### src/rtl/cascade_stage_controller_pkg.sv
// Shared definitions for the Haar cascade controller: FSM states, classifier ROM
// layout and the signed saturating adder also used by the window scanner.
package cascade_stage_controller_pkg;

   // Fractional bits of every ROM value, feature value and sum; compares stay raw signed.
   localparam int FIXED_POINT_FRAC = 16;

   // Classifier ROM layout: one cascade header word, then per stage a header and per node a record.
   localparam int STAGE_HDR_WORDS = 2;
   localparam int NODE_WORDS      = 4;
   localparam int HDR_OFS_NNODES  = 0;
   localparam int HDR_OFS_THR     = 1;
   localparam int NODE_OFS_FEAT   = 0;
   localparam int NODE_OFS_THR    = 1;
   localparam int NODE_OFS_LEFT   = 2;
   localparam int NODE_OFS_RIGHT  = 3;

   typedef enum logic [3:0] {
      ST_IDLE,
      ST_RD_NSTG,
      ST_RD_SHDR,
      ST_RD_NODE,
      ST_LAUNCH,
      ST_WAIT_FC,
      ST_EVAL,
      ST_STG_CHK,
      ST_FINISH
   } state_e;

   // Sign-extended operands are added at 64 bits, then clamped to a signed 'width'-bit range.
   function automatic logic signed [63:0] sat_add(input logic signed [63:0] a,
                                                   input logic signed [63:0] b,
                                                   input int unsigned        width);
      logic signed [63:0] sum;
      logic signed [63:0] max_v;
      logic signed [63:0] min_v;
      max_v = (64'sd1 <<< (width - 1)) - 64'sd1;
      min_v = -(64'sd1 <<< (width - 1));
      sum   = a + b;
      if (sum > max_v) return max_v;
      if (sum < min_v) return min_v;
      return sum;
   endfunction

endpackage

### src/rtl/cascade_stage_controller_if.sv
// Controller-side bus: classifier ROM read port plus the feature_calculator handshake.
interface cascade_stage_controller_if #(
   parameter int DATA_WIDTH     = 32,
   parameter int CLS_ADDR_WIDTH = 16
);
   logic [CLS_ADDR_WIDTH-1:0]   cls_addr;
   logic [DATA_WIDTH-1:0]       cls_data;
   logic                        fc_start;
   logic [11:0]                 fc_feature_index;
   logic [7:0]                  fc_window_x;
   logic [7:0]                  fc_window_y;
   logic [7:0]                  fc_window_scale;
   logic signed [DATA_WIDTH-1:0] fc_feature_value;
   logic                        fc_done;

   modport master (
      output cls_addr, fc_start, fc_feature_index, fc_window_x, fc_window_y, fc_window_scale,
      input  cls_data, fc_feature_value, fc_done
   );

   modport slave (
      input  cls_addr, fc_start, fc_feature_index, fc_window_x, fc_window_y, fc_window_scale,
      output cls_data, fc_feature_value, fc_done
   );
endinterface

### src/rtl/cascade_stage_controller_fc_watchdog.sv
// Counts WAIT_FC cycles since the last feature launch; flags expiry once past TIMEOUT.
module fc_watchdog #(
   parameter int TIMEOUT = 4095
) (
   input  logic clk,
   input  logic rst,
   input  logic i_clear,
   input  logic i_enable,
   output logic o_expired
);
   localparam int CW = $clog2(TIMEOUT + 2);

   logic [CW-1:0] r_count;

   always_ff @(posedge clk) begin
      if (rst || i_clear) begin
         r_count <= '0;
      end else if (i_enable && !o_expired) begin
         r_count <= r_count + CW'(1);
      end
   end

   assign o_expired = (r_count > CW'(TIMEOUT));
endmodule

### src/rtl/cascade_stage_controller.sv
// Walks the Haar cascade tables for one window, launches a feature calculation per node,
// accumulates stage votes with saturation and rejects on the first failing stage.
module cascade_stage_controller
   import cascade_stage_controller_pkg::*;
#(
   parameter int DATA_WIDTH       = 32,
   parameter int CLS_ADDR_WIDTH   = 16,
   parameter int CLS_BASE_ADDR    = 0,
   parameter int FC_TIMEOUT       = 4095
) (
   input  logic       clk,
   input  logic       rst,
   input  logic       start,
   input  logic [7:0] window_x,
   input  logic [7:0] window_y,
   input  logic [7:0] window_scale,
   output logic       busy,
   output logic       done,
   output logic       detected,
   output logic [7:0] stages_passed,
   output logic       timeout_err,
   cascade_stage_controller_if.master bus
);
   localparam logic [CLS_ADDR_WIDTH-1:0] ADDR_BASE = CLS_ADDR_WIDTH'(CLS_BASE_ADDR);
   localparam logic [CLS_ADDR_WIDTH-1:0] ADDR_ONE  = CLS_ADDR_WIDTH'(1);

   state_e                        r_state;
   logic [CLS_ADDR_WIDTH-1:0]     r_cls_addr;
   logic [1:0]                    r_word;
   logic [7:0]                    r_num_stages;
   logic [7:0]                    r_num_nodes;
   logic [7:0]                    r_node_idx;
   logic [7:0]                    r_stages_passed;
   logic [11:0]                   r_feat_idx;
   logic signed [DATA_WIDTH-1:0]  r_stage_thr;
   logic signed [DATA_WIDTH-1:0]  r_node_thr;
   logic signed [DATA_WIDTH-1:0]  r_left_val;
   logic signed [DATA_WIDTH-1:0]  r_right_val;
   logic signed [DATA_WIDTH-1:0]  r_addend;
   logic signed [DATA_WIDTH-1:0]  r_stage_sum;
   logic [7:0]                    r_win_x;
   logic [7:0]                    r_win_y;
   logic [7:0]                    r_win_scale;
   logic                          r_busy;
   logic                          r_done;
   logic                          r_detected;
   logic                          r_timeout_err;
   logic                          r_fc_start;
   logic                          w_wd_expired;

   fc_watchdog #(.TIMEOUT(FC_TIMEOUT)) u_fc_watchdog (
      .clk       (clk),
      .rst       (rst),
      .i_clear   (r_state == ST_LAUNCH),
      .i_enable  (r_state == ST_WAIT_FC),
      .o_expired (w_wd_expired)
   );

   // ROM data lags the address by one cycle, so the pointer is bumped on every transition
   // into a read cycle and is therefore always one word ahead of the word being consumed.
   always_ff @(posedge clk) begin
      if (rst) begin
         r_state         <= ST_IDLE;
         r_cls_addr      <= ADDR_BASE;
         r_word          <= '0;
         r_num_stages    <= '0;
         r_num_nodes     <= '0;
         r_node_idx      <= '0;
         r_stages_passed <= '0;
         r_feat_idx      <= '0;
         r_stage_thr     <= '0;
         r_node_thr      <= '0;
         r_left_val      <= '0;
         r_right_val     <= '0;
         r_addend        <= '0;
         r_stage_sum     <= '0;
         r_win_x         <= '0;
         r_win_y         <= '0;
         r_win_scale     <= '0;
         r_busy          <= 1'b0;
         r_done          <= 1'b0;
         r_detected      <= 1'b0;
         r_timeout_err   <= 1'b0;
         r_fc_start      <= 1'b0;
      end else begin
         // NOTE: single-cycle pulses default low here; a later non-blocking write in the case wins.
         r_done     <= 1'b0;
         r_fc_start <= 1'b0;
         case (r_state)
            ST_IDLE: begin
               if (start) begin
                  r_win_x         <= window_x;
                  r_win_y         <= window_y;
                  r_win_scale     <= window_scale;
                  r_detected      <= 1'b0;
                  r_timeout_err   <= 1'b0;
                  r_stages_passed <= '0;
                  r_busy          <= 1'b1;
                  r_cls_addr      <= r_cls_addr + ADDR_ONE;
                  r_state         <= ST_RD_NSTG;
               end
            end
            ST_RD_NSTG: begin
               r_num_stages <= bus.cls_data[7:0];
               if (bus.cls_data[7:0] == 8'd0) begin
                  r_detected <= 1'b1;
                  r_done     <= 1'b1;
                  r_state    <= ST_FINISH;
               end else begin
                  r_word     <= '0;
                  r_cls_addr <= r_cls_addr + ADDR_ONE;
                  r_state    <= ST_RD_SHDR;
               end
            end
            ST_RD_SHDR: begin
               if (r_word == 2'(HDR_OFS_NNODES)) begin
                  r_num_nodes <= bus.cls_data[7:0];
                  r_word      <= r_word + 2'd1;
                  r_cls_addr  <= r_cls_addr + ADDR_ONE;
               end else begin
                  r_stage_thr <= bus.cls_data;
                  r_stage_sum <= '0;
                  r_node_idx  <= '0;
                  r_word      <= '0;
                  if (r_num_nodes == 8'd0) begin
                     r_state <= ST_STG_CHK;
                  end else begin
                     r_cls_addr <= r_cls_addr + ADDR_ONE;
                     r_state    <= ST_RD_NODE;
                  end
               end
            end
            ST_RD_NODE: begin
               case (r_word)
                  2'(NODE_OFS_FEAT):  r_feat_idx  <= bus.cls_data[11:0];
                  2'(NODE_OFS_THR):   r_node_thr  <= bus.cls_data;
                  2'(NODE_OFS_LEFT):  r_left_val  <= bus.cls_data;
                  default:            r_right_val <= bus.cls_data;
               endcase
               if (r_word == 2'(NODE_WORDS - 1)) begin
                  r_word     <= '0;
                  r_fc_start <= 1'b1;
                  r_state    <= ST_LAUNCH;
               end else begin
                  r_word     <= r_word + 2'd1;
                  r_cls_addr <= r_cls_addr + ADDR_ONE;
               end
            end
            ST_LAUNCH: begin
               r_state <= ST_WAIT_FC;
            end
            ST_WAIT_FC: begin
               // A result arriving on the expiry cycle still counts as a result.
               if (bus.fc_done) begin
                  r_addend <= (bus.fc_feature_value < r_node_thr) ? r_left_val : r_right_val;
                  r_state  <= ST_EVAL;
               end else if (w_wd_expired) begin
                  r_timeout_err <= 1'b1;
                  r_detected    <= 1'b0;
                  r_done        <= 1'b1;
                  r_state       <= ST_FINISH;
               end
            end
            ST_EVAL: begin
               r_stage_sum <= DATA_WIDTH'(sat_add(64'(r_stage_sum), 64'(r_addend), DATA_WIDTH));
               if (r_node_idx == r_num_nodes - 8'd1) begin
                  r_state <= ST_STG_CHK;
               end else begin
                  r_node_idx <= r_node_idx + 8'd1;
                  r_word     <= '0;
                  r_cls_addr <= r_cls_addr + ADDR_ONE;
                  r_state    <= ST_RD_NODE;
               end
            end
            ST_STG_CHK: begin
               if (r_stage_sum < r_stage_thr) begin
                  r_detected <= 1'b0;
                  r_done     <= 1'b1;
                  r_state    <= ST_FINISH;
               end else begin
                  r_stages_passed <= r_stages_passed + 8'd1;
                  if (r_stages_passed + 8'd1 == r_num_stages) begin
                     r_detected <= 1'b1;
                     r_done     <= 1'b1;
                     r_state    <= ST_FINISH;
                  end else begin
                     r_word     <= '0;
                     r_cls_addr <= r_cls_addr + ADDR_ONE;
                     r_state    <= ST_RD_SHDR;
                  end
               end
            end
            ST_FINISH: begin
               r_busy     <= 1'b0;
               r_cls_addr <= ADDR_BASE;
               r_state    <= ST_IDLE;
            end
            default: r_state <= ST_IDLE;
         endcase
      end
   end

   assign busy                 = r_busy;
   assign done                 = r_done;
   assign detected             = r_detected;
   assign stages_passed        = r_stages_passed;
   assign timeout_err          = r_timeout_err;
   assign bus.cls_addr         = r_cls_addr;
   assign bus.fc_start         = r_fc_start;
   assign bus.fc_feature_index = r_feat_idx;
   assign bus.fc_window_x      = r_win_x;
   assign bus.fc_window_y      = r_win_y;
   assign bus.fc_window_scale  = r_win_scale;
endmodule

### src/flat_wrapper.sv
// flat-port wrapper written by rule: the top's interface ports become plain ports
module cascade_stage_controller_flat import cascade_stage_controller_pkg::*;
#(
   parameter int DATA_WIDTH       = 32,
   parameter int CLS_ADDR_WIDTH   = 16,
   parameter int CLS_BASE_ADDR    = 0,
   parameter int FC_TIMEOUT       = 4095
)
  (clk, rst, start, window_x, window_y, window_scale, busy, done, detected, stages_passed, timeout_err, bus_cls_addr, bus_fc_start, bus_fc_feature_index, bus_fc_window_x, bus_fc_window_y, bus_fc_window_scale, bus_cls_data, bus_fc_feature_value, bus_fc_done);
  cascade_stage_controller_if #(.DATA_WIDTH(DATA_WIDTH), .CLS_ADDR_WIDTH(CLS_ADDR_WIDTH)) bus_i ();
  input  logic clk;
  input  logic rst;
  input  logic start;
  input  logic [7:0] window_x;
  input  logic [7:0] window_y;
  input  logic [7:0] window_scale;
  output logic busy;
  output logic done;
  output logic detected;
  output logic [7:0] stages_passed;
  output logic timeout_err;
  output wire logic [$bits(bus_i.cls_addr)-1:0] bus_cls_addr;
  output wire logic [$bits(bus_i.fc_start)-1:0] bus_fc_start;
  output wire logic [$bits(bus_i.fc_feature_index)-1:0] bus_fc_feature_index;
  output wire logic [$bits(bus_i.fc_window_x)-1:0] bus_fc_window_x;
  output wire logic [$bits(bus_i.fc_window_y)-1:0] bus_fc_window_y;
  output wire logic [$bits(bus_i.fc_window_scale)-1:0] bus_fc_window_scale;
  input wire logic [$bits(bus_i.cls_data)-1:0] bus_cls_data;
  input wire logic [$bits(bus_i.fc_feature_value)-1:0] bus_fc_feature_value;
  input wire logic [$bits(bus_i.fc_done)-1:0] bus_fc_done;
  assign bus_cls_addr = bus_i.cls_addr;
  assign bus_fc_start = bus_i.fc_start;
  assign bus_fc_feature_index = bus_i.fc_feature_index;
  assign bus_fc_window_x = bus_i.fc_window_x;
  assign bus_fc_window_y = bus_i.fc_window_y;
  assign bus_fc_window_scale = bus_i.fc_window_scale;
  assign bus_i.cls_data = bus_cls_data;
  assign bus_i.fc_feature_value = bus_fc_feature_value;
  assign bus_i.fc_done = bus_fc_done;
  cascade_stage_controller #(.DATA_WIDTH(DATA_WIDTH), .CLS_ADDR_WIDTH(CLS_ADDR_WIDTH), .CLS_BASE_ADDR(CLS_BASE_ADDR), .FC_TIMEOUT(FC_TIMEOUT)) u_core (.clk(clk), .rst(rst), .start(start), .window_x(window_x), .window_y(window_y), .window_scale(window_scale), .busy(busy), .done(done), .detected(detected), .stages_passed(stages_passed), .timeout_err(timeout_err), .bus(bus_i));
endmodule
### config.mk
export PLATFORM = asap7
export DESIGN_NAME = cascade_stage_controller_flat
export DESIGN_NICKNAME = d
export VERILOG_FILES = /design/src/rtl/cascade_stage_controller_pkg.sv /design/src/rtl/cascade_stage_controller_if.sv /design/src/rtl/cascade_stage_controller_fc_watchdog.sv /design/src/rtl/cascade_stage_controller.sv /design/src/flat_wrapper.sv
export SDC_FILE = /design/constraint.sdc
export NUM_CORES = 1
export LEC_CHECK = 0
export BUFFER_PORTS_ARGS = -buffer_cell BUFx2_ASAP7_75t_R
export CORE_AREA = 1 1 23.9 24.1
export CORNER = TC
export DETAILED_ROUTE_END_ITERATION = 7
export DIE_AREA = 0 0 24.9 25.1
export GPL_TIMING_DRIVEN = 0
export PLACE_DENSITY = 0.68
export SLEW_MARGIN = 20
export SYNTH_ARGS = -nofsm -noshare
export SYNTH_HDL_FRONTEND = slang
export SYNTH_SLANG_ARGS = --single-unit
### constraint.sdc
# times in ps, capacitances in fF
create_clock -name clk -period 925 [get_ports clk]
set_clock_uncertainty 10 [all_clocks]
set_input_delay 46.25 -clock clk [delete_from_list [all_inputs] [get_ports clk]]
set_output_delay 46.25 -clock clk [all_outputs]
set_load 1 [all_outputs]
**Yosys cells after proc, flatten, opt, wreduce, memory -nomap -nowiden**

Index checks and enable logic that the tools add are counted.

- Add/sub/neg operators: 7
- Multipliers: 0
- Divide/modulo/power cells: 0
- Order comparisons: 5
- Eq/ne operators: 27
- Shifts and indexed selects: 0
- Mux-type cells: 66
- Bitwise gates (word level): 3
- Reductions and logical operators: 33

Operators with widths:

| kind | count |
|---|---|
| 32-bit two-way mux | 6 |
| 16-bit two-way mux | 8 |
| 16-bit one-hot mux with 7 select lines | 1 |
| 32-bit < comparator | 2 |
| 32-bit one-hot mux with 2 select lines | 1 |
| 32-bit by 32-bit adder with 33-bit output | 1 |
| 33-bit by 32-bit greater-than comparator with 1-bit output, second input constant | 1 |
| 33-bit by 32-bit < comparator with 1-bit output, second input constant | 1 |
| 4-bit two-way mux | 8 |
| 8-bit two-way mux | 4 |
| 4-bit one-hot mux with 8 select lines | 1 |
| 8-bit one-hot mux with 2 select lines | 2 |
| 1-bit two-way mux | 22 |
| 2-bit AND reduction | 10 |
| 16-bit by 1-bit adder with 16-bit output, second input constant | 1 |
| 8-bit by 1-bit adder with 8-bit output, second input constant | 2 |
| 4-bit by 3-bit == test with 1-bit output, second input constant | 4 |
| 8-bit == test | 2 |
| 8-bit logical NOT | 2 |
| 2-bit != test, second input constant | 8 |
| 13-bit by 1-bit adder with 13-bit output, second input constant | 1 |
| 13-bit by 12-bit greater-than comparator with 1-bit output, second input constant | 1 |
| 2-bit two-way mux | 6 |
| 2-bit one-hot mux with 5 select lines | 1 |
| other kinds (31) | 45 |

- Flip-flop bits (word level): 300
- Bits in latches: 0
- RAM bits: 0
- Bits in read-only memories: 0
- Bits of input ports: 92
- Output and inout port bits: 65
- Memories: 0

**Longest topological paths before layout**

Gate-level depths: netlist of run 1.

- Word-level depth: 11
- Depth in mapped cells: 20

**By module**

A second synthesis of run 1 with hierarchy kept.

- Cells, all modules: 1939
- Area, all modules: 252.832 um2

By module, submodules not included:

| module | times used | cells each | area each (um2) |
|---|---|---|---|
| cascade_stage_controller | 1 | 1877 | 244.230 |
| fc_watchdog | 1 | 62 | 8.602 |

**Worst setup path after synthesis of run 1**

Ideal clock, no wire load.

- Kind: flip-flop to flip-flop
- Start point: register u_core.r_stage_sum[5]
- End point: register u_core.r_stage_sum[29]
- Arrival: 620.9 ps
- Path slack: 285.8 ps
- Stages on the path, launching flop included: 21
- Path buffers: 3
- Clock period less this slack: 639.2 ps
- Path through: DFFHQNx1 BUFx2 XOR2x2 NAND2x1 AO21x1 OA21x2 OA21x2 OA21x2 OA31x2 OA211x2 OA21x2 MAJx2 FAx1 AND2x2 INVx1 OR2x2 BUFx2 BUFx2 OA21x2 OA21x2 NOR2x1

- Longest elaborated chain between the ends: 9

Ends and longest elaborated chain:

| what | line | source |
|---|---|---|
| start, declared | cascade_stage_controller.sv:40 | `logic signed [DATA_WIDTH-1:0] r_stage_sum;` |
| start signal, assigned | cascade_stage_controller.sv:165 | `r_stage_sum <= DATA_WIDTH'(sat_add(64'(r_stage_sum), 64'(r_addend), DATA_WIDTH));` |
| 32-bit by 32-bit adder with 33-bit output * | cascade_stage_controller_pkg.sv:39 | `sum = a + b;` |
| 33-bit by 32-bit < comparator with 1-bit output | cascade_stage_controller_pkg.sv:41 | `if (sum < min_v) return min_v;` |
| 1-bit two-way mux (2 in series) | cascade_stage_controller_pkg.sv:41 |  |
| 1-bit two-way mux | cascade_stage_controller.sv:89 | `case (r_state)` |
| 1-bit two-way mux | cascade_stage_controller.sv:62 | `if (rst) begin` |
| 32-bit two-way mux | cascade_stage_controller_pkg.sv:42 | `return sum;` |
| 32-bit two-way mux * | cascade_stage_controller_pkg.sv:41 |  |
| 32-bit one-hot mux with 2 select lines * | cascade_stage_controller.sv:89 |  |

Mark *: on every way between the ends. The rest lies on a longest branch, timed or not. The select of a mux whose other input is x is not followed.
A chain may end at the register's enable or synchronous reset.

**Worst setup path in the final report of run 1**

- Start point: register u_core.r_addend[0]
- End point: register u_core.r_stage_sum[29]

- Longest elaborated chain between the ends: 9

Ends and longest elaborated chain:

| what | line | source |
|---|---|---|
| start, declared | cascade_stage_controller.sv:39 | `logic signed [DATA_WIDTH-1:0] r_addend;` |
| start signal, assigned | cascade_stage_controller.sv:155 | `r_addend <= (bus.fc_feature_value < r_node_thr) ? r_left_val : r_right_val;` |
| 32-bit by 32-bit adder with 33-bit output * | cascade_stage_controller_pkg.sv:39 |  |
| 33-bit by 32-bit < comparator with 1-bit output | cascade_stage_controller_pkg.sv:41 |  |
| 1-bit two-way mux (2 in series) | cascade_stage_controller_pkg.sv:41 |  |
| 1-bit two-way mux | cascade_stage_controller.sv:89 |  |
| 1-bit two-way mux | cascade_stage_controller.sv:62 |  |
| 32-bit two-way mux | cascade_stage_controller_pkg.sv:42 |  |
| 32-bit two-way mux * | cascade_stage_controller_pkg.sv:41 |  |
| 32-bit one-hot mux with 2 select lines * | cascade_stage_controller.sv:89 |  |

Marks and branches as above.

==> results, run 1 <==
- The count of yosys warnings during synthesis is 1.
- Setup repair after global routing left no endpoint under its margin.
- The clock latency on the worst-skew pair is 90 ps.
- The setup slack of the critical path after layout is 184 ps.
- Across the VDD grid, the largest voltage drop is 1.62 mV.
- After filler insertion, the fill cell instance count of the layout stands at 2,661.
- The share of cells above drive strength 1 is 47.0%.
- The setup TNS is 0 ps.
- Dividing the detail-routed via count by the number of cells gives 8.18.
- The critical path class is register to register.
- The TritonCTS clock tree is done.
- The cell count after placement is 2,247.
- In this design, the critical path's most frequently occurring cell is OA21x2_ASAP7_75t_R.
- STA classifies the critical path startpoint as a register.
- The number of buffers created by CTS is 18.
- The count of unique library cells instantiated by Yosys is 45.
- The critical path goes through OA22x2, OA22x2, OA31x2, OA21x2, OA21x2, OA21x2, OA31x2, OA211x2, OA21x2, MAJx2, FAx1, AND2x2, INVx1, OR2x2, BUFx2, BUFx2, OA21x2, OA21x2, NOR2x1.
- In this run, synthesis produced a sequential element count of 300.
- The HPWL after detailed placement is 4.69 mm.
- The critical path data required time is 990 ps.
- For this configuration, the core starts out at a cell density of 47.5%.
- The basic-gate share of the synthesized area counting and, or, nand and nor cells is 24.8%.
- Of all nets on the critical path, the largest fanout is 10.
- The wire length on M4 is 668 um.
- The dominant combinational cell family by area after synthesis is simple AND/OR/NAND/NOR gates.
- The buffer cell driving the clock tree root is BUFx8_ASAP7_75t_R.
- The min-delay analysis places its worst path in the category input pin to register.
- The setup slack at placement is 208 ps.
- 157 I/O pins were placed.
- At the end of routability-driven placement, the weighted congestion stood at 0.607.
- The CTS clock-pin slew for the worst setup and hold paths is 18 ps.
- The worst-case clock buffer depth is 3.
- The number of global-route vias before repair was 17,300.
- Dividing the detail-routed wire length by the instance count gives 2.68 um.
- After floorplanning, the core was sized to cover 524 um^2.
- CTS built an H-tree with a depth of 1.
- The final count of hold timing violations is 0.
- Entering global routing, the biggest net connects 25 pins.
- The static leakage is 0.281 uW.
- The fraction of the mapped netlist area in adder cells is 2.96%.
- After Yosys synthesis, XOR and XNOR cells account for 6.45% of the synthesized area.
- The share of the Yosys chip area taken by registers is 35.2%.
- The routed length on M2 is 2.49 mm.
- Data arrives at the worst endpoint at 807 ps.
- Dividing the final minimum period by the clock period gives 80.1%.
- Leaving out fill and tap cells, the most frequent cell in the layout is BUFx2_ASAP7_75t_R.
- In this run the post-CTS setup repair buffer count came out at 0.
- After detailed routing, the number of remaining DRC violations is 0.
- After detailed routing, the total wire length is 6.39 mm.
- The worst setup path is captured at a register.
- From left edge to right edge, the die measures 24.9 um.
- The first routing iteration left 477 violations.
- The total power consumption of the routed design is 1100 uW.
- Detailed routing inserted a total of 19,500 vias.
- The number of rows in the core area is 85.
- A synthesized cell averages 0.129 um^2.
- The tree built by TritonCTS fans out to 300 sinks.
- The flow ran to the end, and the final reports show no timing, DRC or antenna violations.
- The synthesized net count is 2,017.
- The standard cell with the maximum stage delay on the critical path is FAx1_ASAP7_75t_R.
- The maximum cell stage delay along the critical path is 112 ps.
- The total number of nets in the final design is 2,296.
- Summing the areas of all compound-gate instances in the mapped netlist gives 23.0% of the synthesized area.
- The first-pass detailed-route iteration total is 4.
- Wire segments on M3 add up to 3.09 mm in the final route.
- The number of antenna diodes in the final layout is 0.
- Setup violations remaining at the end of the flow were counted as 0.
- The die area is 625 um^2.
- The synthesized netlist occupies a cell area of 249 um^2.
- The library cells used most frequently in the layout, excluding fill and tap cells, are BUFx2_ASAP7_75t_R (397), DFFHQNx1_ASAP7_75t_R (300), OA211x2_ASAP7_75t_R (228).
- For this run the aggregate overflow at the end of global routing stands at 0.
- The first-pass GRT wire length is 9.57 mm.
- From synthesis to final layout, the design area changed by 12.8%.
- In the synthesized netlist, the number of instances is 1,923.
- The shortest clock period the worst path allows after layout is 741 ps.
- The remaining antenna violation count is 0.
- In this run the tightest slew margin relative to its limit is 63.5%.
- Global routing used 11.9% of the available tracks across all layers.
- The highest achievable clock rate is 1.35 GHz.
- The number of standard cells in the layout, taps in and fillers out is 2,384.
- Buffers placed on the I/O ports in this run total 154.
- At the pin with the least slew margin, the transition time is 117 ps.
- The die is 25.1 um tall.
- Dividing total power by cell area gives a power density of 3930 nW/um^2.
- The number of max-capacitance violations reported is 0.
- The final count of pins violating max slew is 0.
[cell usage after synthesis, drive strengths merged]
master,instances,area share [%]
DFFHQN,300,35
OA211,228,11
NAND2,207,7.3
INV,168,3.0
BUF,146,4.6
OA21,91,3.7
OR4,82,3.4
AO21,70,2.5
OR3,70,2.5
NOR2,67,2.4
AND2,62,2.2
XOR2,60,3.9
MAJ,53,2.8
AND3,47,1.7
OR2,41,1.4
XNOR2,40,2.6
NAND3,39,2.5
OAI21,27,1.3
AOI21,24,1.1
AND4,22,0.91
AO22,16,0.84
AO32,15,0.76
AO221,10,0.59
AND5,9,0.42
OA22,5,0.29
AOI211,4,0.28
AOI22,4,0.23
OA31,4,0.35
OR5,4,0.19
OAI22,3,0.18
FA,2,0.16
AO211,1,0.094
AOI221,1,0.082
OA222,1,0.070
[state kept, by name, summed over array words and instances, names as in the netlist, 12 cells and up]
signal and cells:
u_core.bus.cls_addr 16, u_core.r_node_thr 32, u_core.r_addend 32, u_core.r_stage_sum 32, u_core.r_right_val 32, u_core.u_fc_watchdog.r_count 13
u_core.r_stage_thr 32, u_core.bus.fc_feature_index 12, u_core.r_left_val 32
[final cells by class]
| type | count | area [um^2] | area share [%] |
|---|---|---|---|
| inverter | 168 | 7.38 | 2.63 |
| buffer | 146 | 11.4 | 4.06 |
| clock inverter | 5 | 0.714 | 0.255 |
| multi-input combinational | 1309 | 143 | 50.8 |
| timing repair buffer | 259 | 18.9 | 6.73 |
| clock buffer | 27 | 7.23 | 2.58 |
| tap | 170 | 4.96 | 1.77 |
| sequential | 300 | 87.5 | 31.2 |
[per-stage QoR]
stage                     cell area [um^2]  utilization, %  hold slack [ps]
final                                  281            53.5             4.17
after global routing                   281            53.5            0.155
after CTS                              280            53.4           0.0487
after detailed placement               265            50.5             48.9
after global placement                 265            50.5             47.4
after floorplan                        249               -             44.0
[path summary, 6_finish.rpt]
path	startpoint	to	slack, ps	cells past startpoint
max	u_core.r_addend[0]	u_core.r_stage_sum[29]	184	19
min	bus_cls_data[31]	u_core.r_right_val[31]	4	3
max reg2reg	u_core.r_addend[0]	u_core.r_stage_sum[29]	184	19
min reg2reg	u_core.u_fc_watchdog.r_count[12]	u_core.u_fc_watchdog.r_count[12]	49	1
[worst max-delay path: cells and delay by family (launching register included)]
family,cells,cell delay [ps]
buffers and inverters,3,94
adders and majority gates,2,142
DFF,1,67
AOI/OAI and AO/OA,11,329
and+or+nand+nor,3,77
[where the power goes]
part           internal (uW)  leakage (uW)  total [uW]  switching (uW)
Sequential               436        0.0659         458            22.2
Combinational            163         0.203         335             172
Clock                    167        0.0118         311             144
Total                    765         0.281        1100             338
[what timing repair did]
| item | CTS | global route |
|---|---|---|
| resized for setup | 0 | 0 |
| hold endpoints to repair | 178 | 15 |
| hold buffers | 99 | 6 |
[logic make-up after synthesis]
logic type / Yosys count
compound gates: 504
fa+ha+maj: 55
flops: 300
buf+inv: 314
simple gates: 650
xor+xnor: 100
[layer usage]
metal,GRT usage (%),vias to the layer above,part of all wire (%)
M7,0,-,0
M6,0,0,0.047
M5,2.00,2,2.1
M4,2.83,131,10
M3,24.0,1268,48
M2,28.8,10800,39
M1,-,7299,-
Power figures use the tool's default switching activity.
==> inputs of run 2 (changes only) <==
==> constraint.sdc (replaced) <==
# times in ps, capacitances in fF
create_clock -name clk -period 714 [get_ports clk]
set_clock_uncertainty 10 [all_clocks]
set_input_delay 35.7 -clock clk [delete_from_list [all_inputs] [get_ports clk]]
set_output_delay 35.7 -clock clk [all_outputs]
set_load 1 [all_outputs]
==> results, run 2 (same netlist as run 1, synthesis figures left out) <==
- The setup slack at placement is -3.04 ps.
- The total via count after detailed routing is 19,600.
- STA puts the critical path data required time at 779 ps.
- In this run, CTS created clock tree buffers numbering 18.
- The first global-routing pass estimated 9.67 mm of wire.
- The worst path meets setup with 36.5 ps of slack.
- The total routed wirelength is 6.46 mm.
- The worst hold path belongs to the class input pin to register.
- STA puts the critical path data arrival time at 743 ps.
- Detailed placement ended at an HPWL of 4.69 mm.
- The number of top-level pins is 157.
- The library cells used most frequently in the layout, excluding fill and tap cells, are BUFx2_ASAP7_75t_R (430), DFFHQNx1_ASAP7_75t_R (300), OA211x2_ASAP7_75t_R (228).
- The final number of setup-violating endpoints is 0.
- After layout, the design draws a total of 1440 uW.
- The final count of pins violating max slew came to 0.
- The setup path with the least slack is of type register to register.
- The endpoint type of the worst setup path is a register.
- The count of H-tree levels built during CTS is 1.
- The leading cell type in the layout, fill and taps excluded is BUFx2_ASAP7_75t_R.
- The die is 25.1 um tall.
- The remaining antenna violation count is 0.
- The hold path depth is 3.
- In this run the horizontal extent of the chip is 24.9 um.
- TritonCTS built the clock tree.
- The shortest clock period the worst path allows after layout is 677 ps.
- Measured in cells, the most critical reg-to-reg path has a length of 19.
- Of all nets on the critical path, the largest fanout is 10.
- In this run, post-CTS repair resized a total of 0 instances.
- The clock latency on the worst-skew pair is 91 ps.
- The number of rows in the core area is 85.
- The run finished with clean final reports.
- The core region is 524 um^2.
- The worst-case clock buffer depth is 3.
- The largest individual stage delay along the critical path comes from the cell DFFHQNx1_ASAP7_75t_R.
- Dividing the detail-routed wire length by the instance count gives 2.67 um.
- The number of max-capacitance violations reported is 0.
- Before antenna repair, the detailed router went through 4 iterations.
- The critical path contains buffers and inverters numbering 3 combined.
- The repair_antennas step left the layout with diodes totalling 0.
- After detailed routing, the number of remaining DRC violations is 0.
- Compared with the post-synthesis result, the final layout area differs by 13.8%.
- In this run the number of cells on the critical path is 19.
- Counting tap cells, the placed design contains a total of 2,247 instances.
- The global router's overall resource usage is 12.0%.
- The pin count of the biggest net entering global routing is 25.
- Walking the worst path, the cells encountered are OA22x2, OA22x2, OA31x2, OA21x2, OA21x2, OA21x2, OA31x2, OA211x2, OA21x2, MAJx2, FAx1, AND2x2, INVx1, OR2x2, BUFx2, BUFx2, OA21x2, OA21x2, NOR2x1.
- Summing all multi-input logic gate instances after layout gives 143 um^2.
- The dominant delay contributor by cell family on the critical path is compound AO/OA/AOI/OAI gates.
- The analysis attributes to cell leakage a power of 0.284 uW.
- The floorplan step defined a die boundary enclosing 625 um^2.
- The largest vdd supply drop is 2.11 mV.
- The number of global-route vias before repair came to 17,500.
- Static timing analysis puts the maximum clock frequency at 1.48 GHz.
- The share of cells above drive strength 1 is 47.8%.
- The relative max-transition margin is 73.1%.
- Clock-pin slew was measured on the worst setup and hold paths at 20 ps.
- The DRC marker count from the first detailed-route iteration is 438.
- The cell that appears most often on the critical path is OA21x2_ASAP7_75t_R.
- Across the whole layout, storage elements account for 87.5 um^2.
- The worst setup path is launched from a register.
- Of the available clock period, the critical path in the final layout requires 94.9%.
- Setup repair after global routing left no endpoint under its margin.
- After filler insertion, the fill cell instance count of the layout stands at 2,662.
- The buffer cell driving the clock tree root is BUFx8_ASAP7_75t_R.
- The sum of overflow across all layers after global routing is 0.
- The final weighted congestion in routability-driven placement is 0.607.
- Dividing the detail-routed via count by the number of cells gives 8.10.
- The total number of nets in the final design is 2,331.
- Once the floorplan was initialized, standard cells occupied 47.5% of the core.
- The total power divided by cell area is 5090 nW/um^2.
- CTS saw 300 sinks.
- The largest single stage delay on the critical path is 68 ps.
- The final count of hold timing violations was 0.
- The measured slew at the worst slew-check pin is 86.1 ps.
- Port buffering added 154 buffers.
- The number of standard cells in the layout, taps in and fillers out is 2,419.
[run 2: cell count changes in the layout (fill, tap and decap cells not counted), sizes merged]
cell and change:
BUF +35
[run 2: per-layer routing]
layer	GRT usage, %	up-vias	part of all wire [%]	wire length (um)
M3	24.3	1243	48	3130
M1	-	7369	-	-
M6	0	0	0.12	8
M5	1.96	4	2.1	135
M2	29.1	10800	39	2520
M7	0	-	0	0
M4	2.98	128	10	668
[run 2: worst register-to-register path, stage by stage, from the launching register on]
cell and delay [ps]:
DFFHQNx1_ASAP7_75t_R 68, OA22x2_ASAP7_75t_R 33, OA22x2_ASAP7_75t_R 29, OA31x2_ASAP7_75t_R 29, OA21x2_ASAP7_75t_R 32, OA21x2_ASAP7_75t_R 28
OA21x2_ASAP7_75t_R 30, OA31x2_ASAP7_75t_R 30, OA211x2_ASAP7_75t_R 42, OA21x2_ASAP7_75t_R 29, MAJx2_ASAP7_75t_R 31, FAx1_ASAP7_75t_R 61
AND2x2_ASAP7_75t_R 34, INVx1_ASAP7_75t_R 16, OR2x2_ASAP7_75t_R 22, BUFx2_ASAP7_75t_R 34, BUFx2_ASAP7_75t_R 46, OA21x2_ASAP7_75t_R 30
OA21x2_ASAP7_75t_R 22, NOR2x1_ASAP7_75t_R 9
[run 2: through the flow]
stage	cell area [um^2]	hold slack [ps]	utilization [%]	setup TNS (ps)
floorplan	249	44.0	-	0
global placement	265	47.4	50.5	0
detailed placement	265	48.9	50.5	-8.44
CTS	283	0.132	53.9	0
global route	283	-0.0964	54.0	0
finish	283	1.55	54.0	0
[run 2: layout make-up]
type	instances	share of cell area, %
clock inverters	5	0.252
clock buffers	27	2.55
repair buffers	294	7.58
inverters	168	2.61
flip-flops and latches	300	30.9
well taps	170	1.75
plain buffers	146	4.03
multi-input cells	1309	50.3
[run 2: path summary, 6_finish.rpt]
kind,start,endpoint,slack [ps]
worst max register to register,u_core.r_addend[0],u_core.r_stage_sum[29],37
worst max-delay path,u_core.r_addend[0],u_core.r_stage_sum[29],37
worst min-delay path,bus_cls_data[2],u_core.r_node_thr[2],2
worst min register to register,u_core.u_fc_watchdog.r_count[12],u_core.u_fc_watchdog.r_count[12],49
[run 2: power by group]
part	switching [uW]	internal, uW
Sequential	29.0	564
Clock	187	216
Combinational	226	220
[run 2: what timing repair did]
action	4_1_cts	5_1_grt
setup buffers	1	1
hold buffers	133	5
setup endpoints to repair	4	4
pin swaps	0	1
endpoints found under the hold margin	178	9
gates cloned	0	0
